===== config.mk =====
export PLATFORM = ihp-sg13g2
export DESIGN_NAME = instruction_fetch_unit
export DESIGN_NICKNAME = d
export VERILOG_FILES = /design/src/rtl/instruction_fetch_unit.sv
export SDC_FILE = /design/constraint.sdc
export NUM_CORES = 1
export LEC_CHECK = 0
export BUFFER_PORTS_ARGS = -buffer_cell sg13g2_buf_1
export CAP_MARGIN = 15
export CORE_UTILIZATION = 38
export CTS_BUF_LIST = sg13g2_buf_8
export DETAILED_ROUTE_END_ITERATION = 8
export GPL_TIMING_DRIVEN = 0
export PLACE_DENSITY = 0.65
export SLEW_MARGIN = 20
export SYNTH_ARGS = -nofsm -noshare
export SYNTH_HDL_FRONTEND = slang
export SYNTH_SLANG_ARGS = --single-unit

===== constraint.sdc =====
create_clock -name i_clk -period 2.3 [get_ports i_clk]
set_input_delay 0.115 -clock i_clk [delete_from_list [all_inputs] [get_ports i_clk]]
set_output_delay 0.115 -clock i_clk [all_outputs]
set_load 0.02 [all_outputs]

===== src/rtl/instruction_fetch_unit.sv =====
// Fetch stage: owns the PC, drives the combinational instruction-memory read
// address and captures the returned word into the IF/ID register.
module instruction_fetch_unit #(
    parameter logic [31:0] RESET_PC   = 32'h0000_0000,
    parameter int          IMEM_WORDS = 64
) (
    input  logic        i_clk,
    input  logic        i_reset,
    output logic [31:0] o_imem_addr,
    input  logic [31:0] i_imem_rdata,
    input  logic        i_stall,
    input  logic        i_redirect_valid,
    input  logic [31:0] i_redirect_target,
    output logic        o_if_id_valid,
    output logic [31:0] o_if_id_pc,
    output logic [31:0] o_if_id_pc_plus4,
    output logic [31:0] o_if_id_instr,
    output logic        o_fetch_fault,
    output logic [31:0] o_fault_addr,
    output logic [31:0] o_fetch_count
);

    localparam logic [31:0] IMEM_LIMIT = 32'(IMEM_WORDS) << 2;

    typedef enum logic [1:0] {
        BOOT  = 2'd0,
        RUN   = 2'd1,
        FAULT = 2'd2
    } state_t;

    state_t      r_state;
    logic [31:0] r_pc;
    logic        r_valid;
    logic [31:0] r_if_pc;
    logic [31:0] r_if_pc4;
    logic [31:0] r_if_instr;
    logic        r_fault;
    logic [31:0] r_fault_addr;
    logic [31:0] r_count;

    state_t      w_state_nxt;
    logic [31:0] w_pc_nxt;
    logic        w_valid_nxt;
    logic [31:0] w_if_pc_nxt;
    logic [31:0] w_if_pc4_nxt;
    logic [31:0] w_if_instr_nxt;
    logic        w_fault_nxt;
    logic [31:0] w_fault_addr_nxt;
    logic [31:0] w_count_nxt;

    logic [31:0] w_pc_plus4;
    logic        w_target_bad;

    assign w_pc_plus4   = r_pc + 32'd4;
    assign w_target_bad = (i_redirect_target[1:0] != 2'b00) ||
                          (i_redirect_target >= IMEM_LIMIT);

    always_ff @(posedge i_clk) begin
        if (i_reset) begin
            r_state      <= BOOT;
            r_pc         <= RESET_PC;
            r_valid      <= 1'b0;
            r_if_pc      <= 32'd0;
            r_if_pc4     <= 32'd0;
            r_if_instr   <= 32'd0;
            r_fault      <= 1'b0;
            r_fault_addr <= 32'd0;
            r_count      <= 32'd0;
        end else begin
            r_state      <= w_state_nxt;
            r_pc         <= w_pc_nxt;
            r_valid      <= w_valid_nxt;
            r_if_pc      <= w_if_pc_nxt;
            r_if_pc4     <= w_if_pc4_nxt;
            r_if_instr   <= w_if_instr_nxt;
            r_fault      <= w_fault_nxt;
            r_fault_addr <= w_fault_addr_nxt;
            r_count      <= w_count_nxt;
        end
    end

    always_comb begin
        w_state_nxt      = r_state;
        w_pc_nxt         = r_pc;
        w_valid_nxt      = r_valid;
        w_if_pc_nxt      = r_if_pc;
        w_if_pc4_nxt     = r_if_pc4;
        w_if_instr_nxt   = r_if_instr;
        w_fault_nxt      = r_fault;
        w_fault_addr_nxt = r_fault_addr;
        w_count_nxt      = r_count;

        case (r_state)
            // One idle cycle while the instruction memory comes out of reset.
            BOOT: begin
                w_valid_nxt = 1'b0;
                w_state_nxt = RUN;
            end

            RUN: begin
                if (i_redirect_valid) begin
                    w_valid_nxt = 1'b0;
                    if (w_target_bad) begin
                        w_state_nxt      = FAULT;
                        w_fault_nxt      = 1'b1;
                        w_fault_addr_nxt = i_redirect_target;
                    end else begin
                        w_pc_nxt = i_redirect_target;
                    end
                end else if (!i_stall) begin
                    w_valid_nxt    = 1'b1;
                    w_if_pc_nxt    = r_pc;
                    w_if_pc4_nxt   = w_pc_plus4;
                    w_if_instr_nxt = i_imem_rdata;
                    w_count_nxt    = r_count + 32'd1;
                    // Last legal word is still delivered; fetch stops beyond it.
                    if (w_pc_plus4 >= IMEM_LIMIT) begin
                        w_state_nxt      = FAULT;
                        w_fault_nxt      = 1'b1;
                        w_fault_addr_nxt = w_pc_plus4;
                    end else begin
                        w_pc_nxt = w_pc_plus4;
                    end
                end
            end

            FAULT: begin
                w_valid_nxt = 1'b0;
            end

            default: begin
                w_state_nxt = BOOT;
                w_valid_nxt = 1'b0;
            end
        endcase
    end

    assign o_imem_addr      = r_pc;
    assign o_if_id_valid    = r_valid;
    assign o_if_id_pc       = r_if_pc;
    assign o_if_id_pc_plus4 = r_if_pc4;
    assign o_if_id_instr    = r_if_instr;
    assign o_fetch_fault    = r_fault;
    assign o_fault_addr     = r_fault_addr;
    assign o_fetch_count    = r_count;

endmodule


; ---- Word-level counts from Yosys, hierarchy flattened
; Cells that the tools add are included.
[word_totals]
output_inout_bits = 194
elab_cells = 52
ff_bits = 196
[op_classes]
mux = 17
bitwise = 4
n_eq_ne = 9
add_sub_neg = 2
n_lt_le_gt_ge = 2
reduce_logical = 9
[op_table]
columns = cell, n
row1 = 32-bit two-way mux, 8
row2 = "32-bit by 9-bit >= comparator with 1-bit output, second input constant", 2
row3 = "32-bit by 1-bit adder with 32-bit output, second input constant", 1
row4 = "32-bit by 3-bit adder with 32-bit output, second input constant", 1
row5 = 4-bit AND reduction, 3
row6 = "3-bit inequality test, second input constant", 3
row7 = 2-bit two-way mux, 4
row8 = 2-bit case mux with 3 select lines, 1
row9 = 1-bit two-way mux, 4
row10 = "2-bit by 1-bit inequality test with 1-bit output, second input constant", 2
row11 = "2-bit inequality test, second input constant", 2
row12 = 1-bit inverter, 4
row13 = 2-bit nonzero test, 2
row14 = 3-bit AND reduction, 1
row15 = 3-bit OR reduction, 1
row16 = "2-bit by 1-bit equality test with 1-bit output, second input constant", 1
row17 = "2-bit equality test, second input constant", 1
row18 = 2-bit logical NOT, 1
row19 = 1-bit logical OR, 1

; ---- Logic depth before layout (Yosys ltp)
; Gate-level depths: netlist of the first run.
[logic_depth]
ltp_word = 6
depth_mapped = 11
ltp_nobuf = 6

; ---- Worst setup path before layout of the first run
; Ideal clock, no wire load.
[synth_timing]
path_type = register -> register
startpoint = register r_pc[14], in the netlist o_imem_addr[14]
endpoint = register r_pc[4], in the netlist o_imem_addr[4]
slack_ns = 0.732
setup_time_ns = 0.122
stages_incl_launch_ff = 9
arrival_time_ns = 1.446
synth_period_minus_slack_ns = 1.568
n_path_buf = 2
path_cell_list = dfrbpq_1 > buf_2 > nand4_1 > or4_1 > nor3_2 > nor3_1 > nor4_2 > buf_2 > mux2_1
[synth_between]
elab_chain_len = 4
[synth_rtl]
columns = element, line_no
row1 = from (decl), 32  ; logic [31:0] r_pc;
row2 = from (signal assigned), 71  ; r_pc <= w_pc_nxt;
row3 = 32-bit by 3-bit adder with 32-bit output, 54  ; assign w_pc_plus4 = r_pc + 32'd4;
row4 = 32-bit by 9-bit >= comparator with 1-bit output, 117  ; if (w_pc_plus4 >= IMEM_LIMIT) begin
row5 = 2-bit inequality test (no line), -
row6 = 4-bit AND reduction (no line), -
; No other way between the ends.
; A chain may end at the register's enable or synchronous reset.

; ---- Final worst setup path of the first run
[layout_timing]
startpoint = register r_pc[9], in the netlist o_imem_addr[9]
endpoint = register r_fault_addr[19], in the netlist o_fault_addr[19]
[layout_between]
elab_chain_len = 4
[layout_rtl]
columns = element, line_no
row1 = 32-bit by 3-bit adder with 32-bit output (*), 54
row2 = 32-bit by 9-bit >= comparator with 1-bit output or 32-bit two-way mux (tied branches), 117
row3 = 2-bit nonzero test (no line) or 32-bit two-way mux (tied branches), -
row4 = 4-bit AND reduction (no line) or 32-bit two-way mux (tied branches), -
row5 = to (signal assigned), 77  ; r_fault_addr <= w_fault_addr_nxt;
row6 = to (decl), 38  ; logic [31:0] r_fault_addr;
; Mark *: on every way between the ends. The rest lies on a longest branch, timed or not. The select of a mux whose other input is x is not followed.

==> run summary, run 1 <==
TritonCTS built the clock tree. The clock slew at the register clock pins of the worst setup and hold paths was 0.03 ns. The element type at the critical path end was a flip-flop. The post-synthesis register bit count was 194; the max-fanout violation count was 1. The post-layout net count is 1737.

The mean instance size in the synthesized netlist is 16.42 um^2. The tools report the launching element of the worst setup path as o_imem_addr[9]$_SDFFE_PP0P_. Entering global routing, the biggest net connects 17 pins. The initial core utilization is 38.62%. The post-route non-filler standard cell count is 1669, and the count of cells along the worst register-to-register path is 11. The final instance area is 0.02298 mm^2. The transition at the pin with the smallest max-transition slack is 0.4177 ns, and the leakage dissipation is 1487 nW. After detailed routing, the total wire length is 50410 um. In the synthesized netlist the dominant register cell turns out to be dfrbpq_1. Dividing total power by cell area gives a power density of 335.4 mW/mm^2.

The post-placement cell count is 1586, and the number of placement rows is 56. Subtracting the final worst setup slack from the clock period gives 2.179 ns. The fraction of the yosys area taken by sequential cells is 54.30%, and the worst hold slack after final layout is 0.1018 ns. Counting along the longest clock path gives a buffer depth of 3. The placed instances occupy a cell area of 0.02128 mm^2.

The CTS buffer count came out at 49. The aggregate negative setup slack was 0 ns; the detailed-route vias per instance was 5.519. The die covers 0.06231 mm^2. The post-synth design cell area was 0.01750 mm^2; the count of fill cells added during filler insertion was 2679.

The kind of start point of the critical path was a flip-flop. The maximum achievable frequency was 0.4590 GHz. The die is 249.6 um wide. The worst hold path startpoint is i_redirect_target[2].

The tools report the maximum clock skew at final layout as 0.01909 ns. Measured along the y axis, the die boundary spans 249.6 um. The first-pass iteration count of the detailed router is 5.

During tapcell insertion the tool placed 0 well taps. The fraction of final layout cells with drive strength greater than 1 was 4.494%; the average detailed-routed wire length per instance was 30.20 um. The root buffer cell chosen for the clock tree is buf_8. The number of antenna violations at the first check in global routing is 0. The run gives 0 as the DRC violation count after routing. The maximum fanout count along the critical path is 8. The warning count from the yosys run was 1. The cell depth of the worst min-delay path was 4. The number of global-route vias before repair is 9187, and the total number of H-tree levels is 5. The count of port buffers added during placement came out at 260.

The hold violation total from the final report is 0, and the area growth from synthesis to final layout is 31.30%. The tools report the signal arrival time at the worst endpoint as 2.37 ns. The number of top-level pins is 262.

Most common library cell in the layout ignoring fill and taps: buf_1. For the worst vdd rail ir drop, the log shows 0.01045 V. At the end of routability-driven placement, the weighted congestion stood at 0.5432. The run gives 0 as the number of pins exceeding their max-slew limit in the final report. The tightest min-delay check is of the in -> reg type. The run finished, with violations left.

After the first detailed-routing iteration, the DRC count stood at 539. 0 antenna diodes ended up in the layout. The critical path is of the reg -> reg type. For the number of different library cells in the post-synthesis netlist, the log shows 32. After global routing the overflow that remains totals 0. Leaving out fill and tap cells, the most frequent cells in the layout are buf_1 (403), dfrbpq_1 (194), tiehi (194).

The logs give 1066 for the synthesized netlist cell count and 2.49 ns for the worst path required time. The count of nets left with antenna violations after detail routing came out at 0. The wire-length estimate of the detail-placed layout is 41250 um. The tools report the global-route wire length before repair as 72150 um. The tools report the number of endpoints failing setup at the final stage as 0. Setup repair after global routing left no endpoint under its margin. The final worst-path cycle share is 94.72%.

The core region is 0.04532 mm^2. The routed layout has 9211 vias. The run gives 0 as the number of max-cap violations. The run gives 194 as the number of sinks on the clock net. Across every metal layer, demand over resource in global routing totals 10.55%.

The final reports fail on max-fanout violations. The run gives 83.34% as the relative max-transition margin. The worst reg2reg path startpoint was o_imem_addr[9]$_SDFFE_PP0P_. Later-pin clock latency in the skew report: 0.32 ns.
==> path summary, 6_finish.rpt <==
| kind | slack (ns) | to |
|---|---|---|
| min reg2reg | 0.29 | o_fetch_fault$_SDFFE_PP0P_ |
| max reg2reg | 0.12 | o_fault_addr[19]$_SDFFE_PP0P_ |
| max | 0.12 | o_fault_addr[19]$_SDFFE_PP0P_ |
| min | 0.10 | o_imem_addr[2]$_SDFFE_PP0P_ |
==> cell usage after synthesis, types with 13 or more instances <==
library cell | n | area [um^2]
a21oi_1 | 104 | 943.5
and2_1 | 20 | 181.4
buf_1 | 78 | 566.1
buf_2 | 13 | 117.9
dfrbpq_1 | 194 | 9504
inv_1 | 35 | 190.5
mux2_1 | 39 | 707.6
nand2_1 | 180 | 1306
nand3_1 | 29 | 263.1
nand4_1 | 17 | 185.1
nor2_1 | 99 | 718.5
nor2b_1 | 44 | 399.2
nor3_1 | 67 | 607.8
nor4_1 | 18 | 196.0
o21ai_1 | 32 | 290.3
xnor2_1 | 39 | 566.1
==> metal layers <==
layer,GRT usage [%],wire [um]
Metal5,0,37
Metal4,0.2515,2296
Metal3,17.15,22800
Metal2,25.64,25270
==> critical path: stages (launching register included) <==
cell	delay, ns
dfrbpq_1	0.28
nand4_1	0.16
buf_1	0.10
buf_1	0.14
or4_1	0.28
nor3_2	0.18
a221oi_1	0.12
buf_2	0.13
nand2_2	0.05
buf_4	0.11
buf_1	0.26
mux2_1	0.23
==> per-stage QoR <==
| step | total power, mW | utilization, % | worst slack [ns] |
|---|---|---|---|
| global route | 7.936 | 50.71 | 0.003799 |
| finish | 7.706 | 50.71 | 0.1213 |
| floorplan | 4.963 | - | 0.7318 |
| CTS | 7.737 | 50.68 | 0.1066 |
| detailed placement | 5.160 | 46.95 | 0.1171 |
| global placement | 5.122 | 45.88 | 0.4245 |
==> report_power, final <==
part / internal, mW / switching, mW / total [mW]
sequential: 4.65 / 0.0234 / 4.68
combinational: 0.170 / 0.311 / 0.481
clock: 1.56 / 0.984 / 2.55
==> sequential cells by signal, indices dropped and copies added (netlist names) <==
signal	count
r_state	2
o_if_id_pc_plus4	30
o_fault_addr	32
o_fetch_fault	1
o_imem_addr	32
o_if_id_valid	1
o_if_id_instr	32
o_fetch_count	32
o_if_id_pc	32
==> layout make-up <==
type                    count  area (um^2)  area share [%]
plain buffers              95        742.1           3.229
clock buffers              49         1156           5.030
clock inverters             2        10.89         0.04737
inverters                  35        190.5          0.8291
multi-input cells         741         7069           30.76
flip-flops and latches    194         9504           41.36
tie cells                 194         1408           6.127
repair buffers            359         2899           12.62
==> kinds of logic after synthesis <==
kind of cell	Yosys count	share of synthesized area (%)
multiplexers	39	4.043
AND/OR/NAND/NOR	508	24.52
buffers and inverters	130	5.329
other	1	0.04147
flip-flops	194	54.30
XOR/XNOR	49	4.064
AO/OA/AOI/OAI	145	7.702
==> what timing repair did <==
action                                  CTS  global route
setup buffers                             0             0
hold buffers                             32             0
endpoints found under the hold margin    32             0
resized for setup                         0             3
endpoints found under the setup margin    0            29
(Power assumes the default switching activity.)
==> run 2, diff against run 1 <==
CTS_BUF_LIST = default   (was sg13g2_buf_8)
==> run 2 against run 1 <==
  * The run still ends with max-fanout violations unresolved
  * Clock power up 23%
  * First-iteration DRC count decreased by 2.0%
  * Total power increased by 7.6%
  * Maximum frequency up 0.58%
  * Register-to-register slack barely moved
  * Hold slack worse by 0.059 ns
  * Sequential power is essentially flat
  * Critical path depth unchanged
  * Sequential share of layout area down 0.62 points
  * Count of clock-buffer cells in the layout unchanged
  * Sequential cell count is the same
  * Via count decreased by 0.76%
  * Critical path type unchanged
==> run summary, run 2 (synthesis gave the netlist of run 1 again) <==
The run finished, with violations left. Violated checks: max-fanout violations (unchanged). TritonCTS built the clock tree.

The logs give 0.02128 mm^2 (unchanged) for the total placed instance area and 0.1171 ns (unchanged) for the post-placement worst setup slack. The run gives 0.38 ns (was 0.32 ns) as the later-pin clock latency in the skew report. The detailed router's first-iteration violation count came out at 528 (was 539). The routed wire length is 50300 um (was 50410 um), and the final weighted congestion in routability-driven placement is 0.5432 (unchanged).

The worst vdd rail ir drop came out at 0.01047 V (was 0.01045 V). The detailed-route vias per instance came out at 5.477 (was 5.519). Number of pins exceeding their max-slew limit in the final report: 0 (unchanged).

Top library cells by usage in the layout, fill and taps aside: buf_1 (403), dfrbpq_1 (194), tiehi (194) (unchanged). The kind of start point of the critical path is a flip-flop (unchanged). The maximum clock skew at final layout is 0.01761 ns (was 0.01909 ns).

The area growth from synthesis to final layout came out at 33.29% (was 31.30%). The final worst-path cycle share came out at 94.17% (was 94.72%). For the total number of H-tree levels, the log shows 5 (unchanged). The pin count of the biggest net entering global routing is 17 (unchanged), and the aggregate negative setup slack is 0 ns (unchanged). The final critical delay including setup and external delays is 2.166 ns (was 2.179 ns).

Category of the most critical setup path: reg -> reg (unchanged). The initial core utilization came out at 38.62% (unchanged). Final instance area: 0.02333 mm^2 (was 0.02298 mm^2).

The HPWL reported at the end of detailed placement is 41250 um (unchanged), and the count of nets left with antenna violations after detail routing is 0 (unchanged). The first-pass iteration count of the detailed router was 5 (unchanged). The post-placement cell count was 1586 (unchanged). The maximum single-stage delay on the critical path was 0.28 ns (about the same). The critical path's top delay family was buffers and inverters (unchanged).

The logs give 82.84% (was 83.34%) for the relative max-transition margin and 0 (unchanged) for the post-CTS repair timing setup buffer count. The overall overflow remaining after global route is 0 (unchanged). Critical path, cell by cell: nand4_1, buf_1, buf_1, or4_1, nor3_2, a221oi_1, buf_2, nand2_2, buf_4, buf_1, mux2_1 (unchanged). The horizontal extent of the die was 249.6 um (unchanged). The post-route non-filler standard cell count was 1669 (unchanged). The area occupied by multi-input gates was 0.007069 mm^2 (unchanged). Setup repair after global routing left no endpoint under its margin.

The most common library cell in the layout ignoring fill and taps is buf_1 (unchanged). The tools report the terminus of the critical flop-to-flop path as o_fault_addr[19]$_SDFFE_PP0P_ (unchanged). The count of port buffers added during placement was 260 (unchanged). The all-layer global routing usage came out at 10.55% (about the same). The end point of the worst hold path was o_imem_addr[2]$_SDFFE_PP0P_ (unchanged). The run gives 49 (unchanged) as the CTS buffer count.

The logs give 56 (unchanged) for the number of placement rows and 0.06231 mm^2 (unchanged) for the area enclosed by the die boundary. The DRC violation count after routing was 0 (unchanged). The maximum fanout count along the critical path was 8 (unchanged).

The tools report the library cell used as clock root buffer as buf_8 (unchanged). Worst hold path class: in -> reg (unchanged). For the final critical-path setup slack, the log shows 0.1340 ns (was 0.1213 ns). Post-layout net count: 1737 (unchanged). The run gives 2.56 ns (was 2.49 ns) as the worst path required time. The number of global-route vias before repair is 9178 (was 9187), and the hold violation total from the final report is 0 (unchanged). The global-route wire length before repair is 72090 um (was 72150 um).

The total area of sequential cells came out at 0.009504 mm^2 (unchanged). The worst-path cell with the longest stage delay is dfrbpq_1 (unchanged). The critical path buffer and inverter count was 5 (unchanged); the number of endpoints failing setup at the final stage was 0 (unchanged).

Worst hold slack after final layout: 0.04267 ns (was 0.1018 ns). For the number of well-tap cells placed, the log shows 0 (unchanged). Number of sinks on the clock net: 194 (unchanged). The worst reg2reg path startpoint was o_imem_addr[9]$_SDFFE_PP0P_ (unchanged). The number of inserted diodes is 0 (unchanged), and the cell depth of the worst min-delay path is 4 (unchanged).

The buffer levels on the longest clock path was 3 (unchanged). The number of top-level pins was 262 (unchanged). Cell occurring most often along the worst timing path: buf_1 (unchanged). The clock slew at the register clock pins of the worst setup and hold paths is 0.03 ns (about the same), and the transition at the pin with the smallest max-transition slack is 0.4303 ns (was 0.4177 ns).

Register-to-register path setup slack: 0.13 ns (was 0.12 ns). The max-fanout violation count came out at 1 (unchanged). The count of cells along the worst register-to-register path is 11 (unchanged).

The fraction of final layout cells with drive strength greater than 1 is 4.494% (unchanged). For the signal arrival time at the worst endpoint, the log shows 2.42 ns (was 2.37 ns). The worst hold path startpoint was i_redirect_target[2] (unchanged).

The maximum achievable frequency is 0.4617 GHz (was 0.4590 GHz), and the power per cell area is 355.5 mW/mm^2 (was 335.4 mW/mm^2). The placeable core region was 0.04532 mm^2 (unchanged); the leakage dissipation was 1479 nW (was 1487 nW). The average detailed-routed wire length per instance is 30.14 um (was 30.20 um). The launching element of the worst setup path was o_imem_addr[9]$_SDFFE_PP0P_ (unchanged).

The number of max-cap violations came out at 0 (unchanged). The element type at the critical path end is a flip-flop (unchanged). For the number of antenna violations at the first check in global routing, the log shows 0 (unchanged).

The count of fill cells added during filler insertion is 2638 (was 2679). The vertical die dimension came out at 249.6 um (unchanged). The run gives 9141 (was 9211) as the total via count in the routed design.
==> run 2: cell count changes in the layout (fill, tap and decap cells not counted) <==
| cell | previous run | this run |
|---|---|---|
| buf_16 | 0 | 16 |
| buf_8 | 49 | 33 |
==> run 2: power by group <==
part | switching (mW) | internal [mW] | total [mW]
logic | 0.312 | 0.170 | 0.482
registers | 0.0234 | 4.65 | 4.68
clock network | 1.07 | 2.07 | 3.14
total | 1.40 | 6.89 | 8.29
==> run 2: worst max-delay path by stage <==
| stage | slack, ns | cells past startpoint | end |
|---|---|---|---|
| floorplan | 0.73 | 8 | o_imem_addr[4]$_SDFFE_PP0P_ |
| global placement | 0.42 | 8 | o_imem_addr[3]$_SDFFE_PP0P_ |
| detailed placement | 0.12 | 12 | o_imem_addr[4]$_SDFFE_PP0P_ |
| CTS | 0.1 | 11 | o_fault_addr[2]$_SDFFE_PP0P_ |
| global route | 0.01 | 11 | o_fault_addr[12]$_SDFFE_PP0P_ |
| finish | 0.13 | 11 | o_fault_addr[19]$_SDFFE_PP0P_ |
==> run 2: cell type report <==
class                           instances  share of cell area, %
Clock buffer                           49                  6.448
Buffer                                 95                  3.181
Clock inverter                          2                0.04667
Multi-Input combinational cell        741                  30.30
Tie cell                              194                  6.036
Sequential cell                       194                  40.74
Inverter                               35                 0.8167
Timing Repair Buffer                  359                  12.43
==> run 2: stage by stage <==
stage               util, %  power [mW]
finish                51.48       8.293
global route          51.48       8.532
CTS                   51.45       8.333
global placement      45.88       5.122
detailed placement    46.95       5.160
floorplan                 -       4.963
==> run 2: repair_timing <==
item | in CTS | in global routing
hold buffers | 32 | 0
endpoints found under the setup margin | 0 | 28
endpoints found under the hold margin | 32 | 0
resized for setup | 0 | 3
==> run 2: layer usage <==
| metal | share of wire (%) | up-vias | track usage [%] | wire (um) |
|---|---|---|---|---|
| Metal4 | 4.4 | 2 | 0.3562 | 2205 |
| Metal2 | 50 | 4167 | 25.59 | 25310 |
| Metal1 | - | 4699 | - | - |
| Metal3 | 45 | 273 | 17.11 | 22750 |
| Metal5 | 0.058 | - | 0 | 29 |
==> run 2: worst register-to-register path: cells and delay by family, from the launching register on <==
kind	cells	stage delay (ns)
buf+inv	5	0.74
simple gates	4	0.66
compound gates	1	0.12
mux	1	0.23
flops	1	0.28
==> run 3, diff against run 2 <==
RECOVER_POWER = 100   (was default)
==> run 3 against run 2 <==
  * The flow still finishes with violations (max-fanout violations)
  * Clock skew decreased by 0.00091 ns
  * Total power about the same
  * Sequential cell count unchanged
  * Utilization decreased by 0.056 points
  * Wire length about the same
  * Combinational power about the same
  * Worst setup slack improved by 0.0082 ns
  * Largest cell class unchanged
==> run summary, run 3 (synthesis gave the netlist of run 1 again) <==
Category of the most critical setup path: reg -> reg (unchanged). The pin count of the biggest net entering global routing is 17 (unchanged), and the buffer levels on the longest clock path is 3 (unchanged). The post-placement worst setup slack is 0.1171 ns (unchanged). The transition at the pin with the smallest max-transition slack was 0.4446 ns (was 0.4303 ns). The aggregate negative setup slack is 0 ns (unchanged), and the worst vdd rail ir drop is 0.01056 V (was 0.01047 V). The number of top-level pins came out at 262 (unchanged). The count of port buffers added during placement is 260 (unchanged), and the count of nets left with antenna violations after detail routing is 0 (unchanged). The run finished, with violations left. The post-CTS repair timing setup buffer count is 0 (unchanged).

The final worst-path cycle share is 93.82% (was 94.17%), and the final critical delay including setup and external delays is 2.158 ns (was 2.166 ns). The maximum achievable frequency came out at 0.4634 GHz (was 0.4617 GHz). The switching part of the total power works out to 16.92% (was 16.90%). Critical path, cell by cell: buf_2, nand4_1, buf_1, buf_1, buf_1, or3_1, o21ai_1, a21oi_1, nor4_2, buf_1, buf_2, mux2_1 (was nand4_1, buf_1, buf_1, or4_1, nor3_2, a221oi_1, buf_2, nand2_2, buf_4, buf_1, mux2_1). The fraction of final layout cells with drive strength greater than 1 was 4.074% (was 4.494%); the overall overflow remaining after global route was 0 (unchanged).

The DRC violation count after routing was 0 (unchanged). The total via count in the routed design is 9152 (was 9141). Top library cells by usage in the layout, fill and taps aside: buf_1 (408), dfrbpq_1 (194), tiehi (194) (was buf_1 (403), dfrbpq_1 (194), tiehi (194)). The placeable core region is 0.04532 mm^2 (unchanged), and the power per cell area is 355.9 mW/mm^2 (was 355.5 mW/mm^2). The total number of H-tree levels came out at 5 (unchanged).

Routed wire length: 50320 um (was 50300 um). The logs give 555 (was 528) for the detailed router's first-iteration violation count and 0 (unchanged) for the number of well-tap cells placed. The later-pin clock latency in the skew report was 0.38 ns (about the same); the relative max-transition margin was 82.27% (was 82.84%). The kind of start point of the critical path is a flip-flop (unchanged).

The tools report the library cell used as clock root buffer as buf_8 (unchanged). The clock slew at the register clock pins of the worst setup and hold paths came out at 0.03 ns (about the same). HPWL reported at the end of detailed placement: 41250 um (unchanged). For the CTS buffer count, the log shows 49 (unchanged). The most common library cell in the layout ignoring fill and taps was buf_1 (unchanged). The number of pins exceeding their max-slew limit in the final report is 0 (unchanged), and the final weighted congestion in routability-driven placement is 0.5432 (unchanged). For the final critical-path setup slack, the log shows 0.1422 ns (was 0.1340 ns). The worst path required time was 2.55 ns (was 2.56 ns). The number of max-cap violations was 0 (unchanged); the area enclosed by the die boundary was 0.06231 mm^2 (unchanged). The area growth from synthesis to final layout is 33.14% (was 33.29%), and the count of fill cells added during filler insertion is 2643 (was 2638). First-pass iteration count of the detailed router: 5 (unchanged).

The number of sinks on the clock net was 194 (unchanged). The average detailed-routed wire length per instance was 30.15 um (was 30.14 um). Maximum clock skew at final layout: 0.01670 ns (was 0.01761 ns). Number of inserted diodes: 0 (unchanged). The run gives 56 (unchanged) as the number of placement rows. The total area of sequential cells was 0.009504 mm^2 (unchanged). The global-route wire length before repair is 72090 um (unchanged), and the horizontal extent of the die is 249.6 um (unchanged).

The worst hold path class is in -> reg (unchanged). The tools report the number of endpoints failing setup at the final stage as 0 (unchanged). The post-route total power was 8.293 mW (about the same); the initial core utilization was 38.62% (unchanged). TritonCTS built the clock tree.

Hold violation total from the final report: 0 (unchanged). The post-layout net count was 1737 (unchanged); the maximum fanout count along the critical path was 8 (unchanged). The run gives 1.403 mW (was 1.402 mW) as the power dissipated by switching net loads. Setup repair after global routing left no endpoint under its margin. The logs give 37.8% (about the same) for the share of power burned in the clock network and 2.41 ns (was 2.42 ns) for the signal arrival time at the worst endpoint.

For the internal power contribution, the log shows 6.889 mW (was 6.890 mW). The area occupied by multi-input gates was 0.007058 mm^2 (was 0.007069 mm^2). The all-layer global routing usage came out at 10.55% (unchanged). The cell occurring most often along the worst timing path is buf_1 (unchanged). Worst-path cell with the longest stage delay: or3_1 (was dfrbpq_1). The maximum single-stage delay on the critical path was 0.21 ns (was 0.28 ns).

The detailed-route vias per instance works out to 5.484 (was 5.477). The logs give 1480 nW (was 1479 nW) for the leakage dissipation and 9178 (unchanged) for the number of global-route vias before repair. The max-fanout violation count is 1 (unchanged). Element type at the critical path end: a flip-flop (unchanged).

The combinational cell fraction of total power was 5.8% (about the same); the vertical die dimension was 249.6 um (unchanged). The run gives 56.4% (about the same) as the relative contribution of sequential cells to total power. Violated checks: max-fanout violations (unchanged). The number of antenna violations at the first check in global routing came out at 0 (unchanged).
[run 3: cell count changes in the layout (fill, tap and decap cells not counted), sizes merged]
cell         change
dlygate4sd2      +1
buf              -1
[run 3: layer usage]
| layer | routed length, um | part of all wire [%] | vias up | GRT usage (%) |
|---|---|---|---|---|
| Metal5 | 17 | 0.034 | - | 0 |
| Metal2 | 25330 | 50 | 4185 | 25.59 |
| Metal3 | 22810 | 45 | 269 | 17.11 |
| Metal4 | 2154 | 4.3 | 2 | 0.3562 |
| Metal1 | - | - | 4696 | - |
[run 3: per-stage QoR]
step | hold WS [ns] | utilization (%) | instances | area [um^2]
after detailed placement | 0.2850 | 46.95 | 1586 | 21280
after floorplan | 0.2208 | - | 1259 | 18900
after global routing | 0.01220 | 51.42 | 1669 | 23300
after CTS | 0.001839 | 51.45 | 1669 | 23310
after global placement | 0.2819 | 45.88 | 1519 | 20790
final | 0.04142 | 51.42 | 1669 | 23300
[run 3: critical path: cells and delay by family (launching register included)]
family,cells,cell delay [ns]
simple gates,3,0.53
flops,1,0.18
mux,1,0.19
buf+inv,6,0.91
compound gates,2,0.23
[run 3: final cells by class]
| class | instances | share of cell area, % |
|---|---|---|
| Inverter | 35 | 0.8176 |
| Multi-Input combinational cell | 741 | 30.29 |
| Timing Repair Buffer | 359 | 12.44 |
| Sequential cell | 194 | 40.78 |
| Clock buffer | 49 | 6.455 |
| Buffer | 95 | 3.122 |
| Tie cell | 194 | 6.042 |
| Clock inverter | 2 | 0.04672 |
[run 3: worst paths after layout]
kind | end | slack (ns) | cells after the start | startpoint
max | o_imem_addr[3]$_SDFFE_PP0P_ | 0.14 | 12 | o_imem_addr[2]$_SDFFE_PP0P_
max reg2reg | o_imem_addr[3]$_SDFFE_PP0P_ | 0.14 | 12 | o_imem_addr[2]$_SDFFE_PP0P_
min reg2reg | o_fetch_fault$_SDFFE_PP0P_ | 0.29 | 2 | o_fetch_fault$_SDFFE_PP0P_
min | o_imem_addr[2]$_SDFFE_PP0P_ | 0.04 | 4 | i_redirect_target[2]
[run 3: power groups by stage]
stage / registers, mW / clock network (mW) / logic (mW)
after floorplan: 4.75 / 0 / 0.214
after global placement: 4.72 / 0 / 0.407
after detailed placement: 4.72 / 0 / 0.442
after CTS: 4.67 / 3.18 / 0.478
after global routing: 4.68 / 3.32 / 0.530
final: 4.68 / 3.14 / 0.480
[run 3: repair_timing]
| action | in CTS | in global routing |
|---|---|---|
| hold endpoints to repair | 32 | 0 |
| setup endpoints to repair | 0 | 28 |
| hold buffers | 32 | 0 |
| gates resized for setup | 0 | 3 |
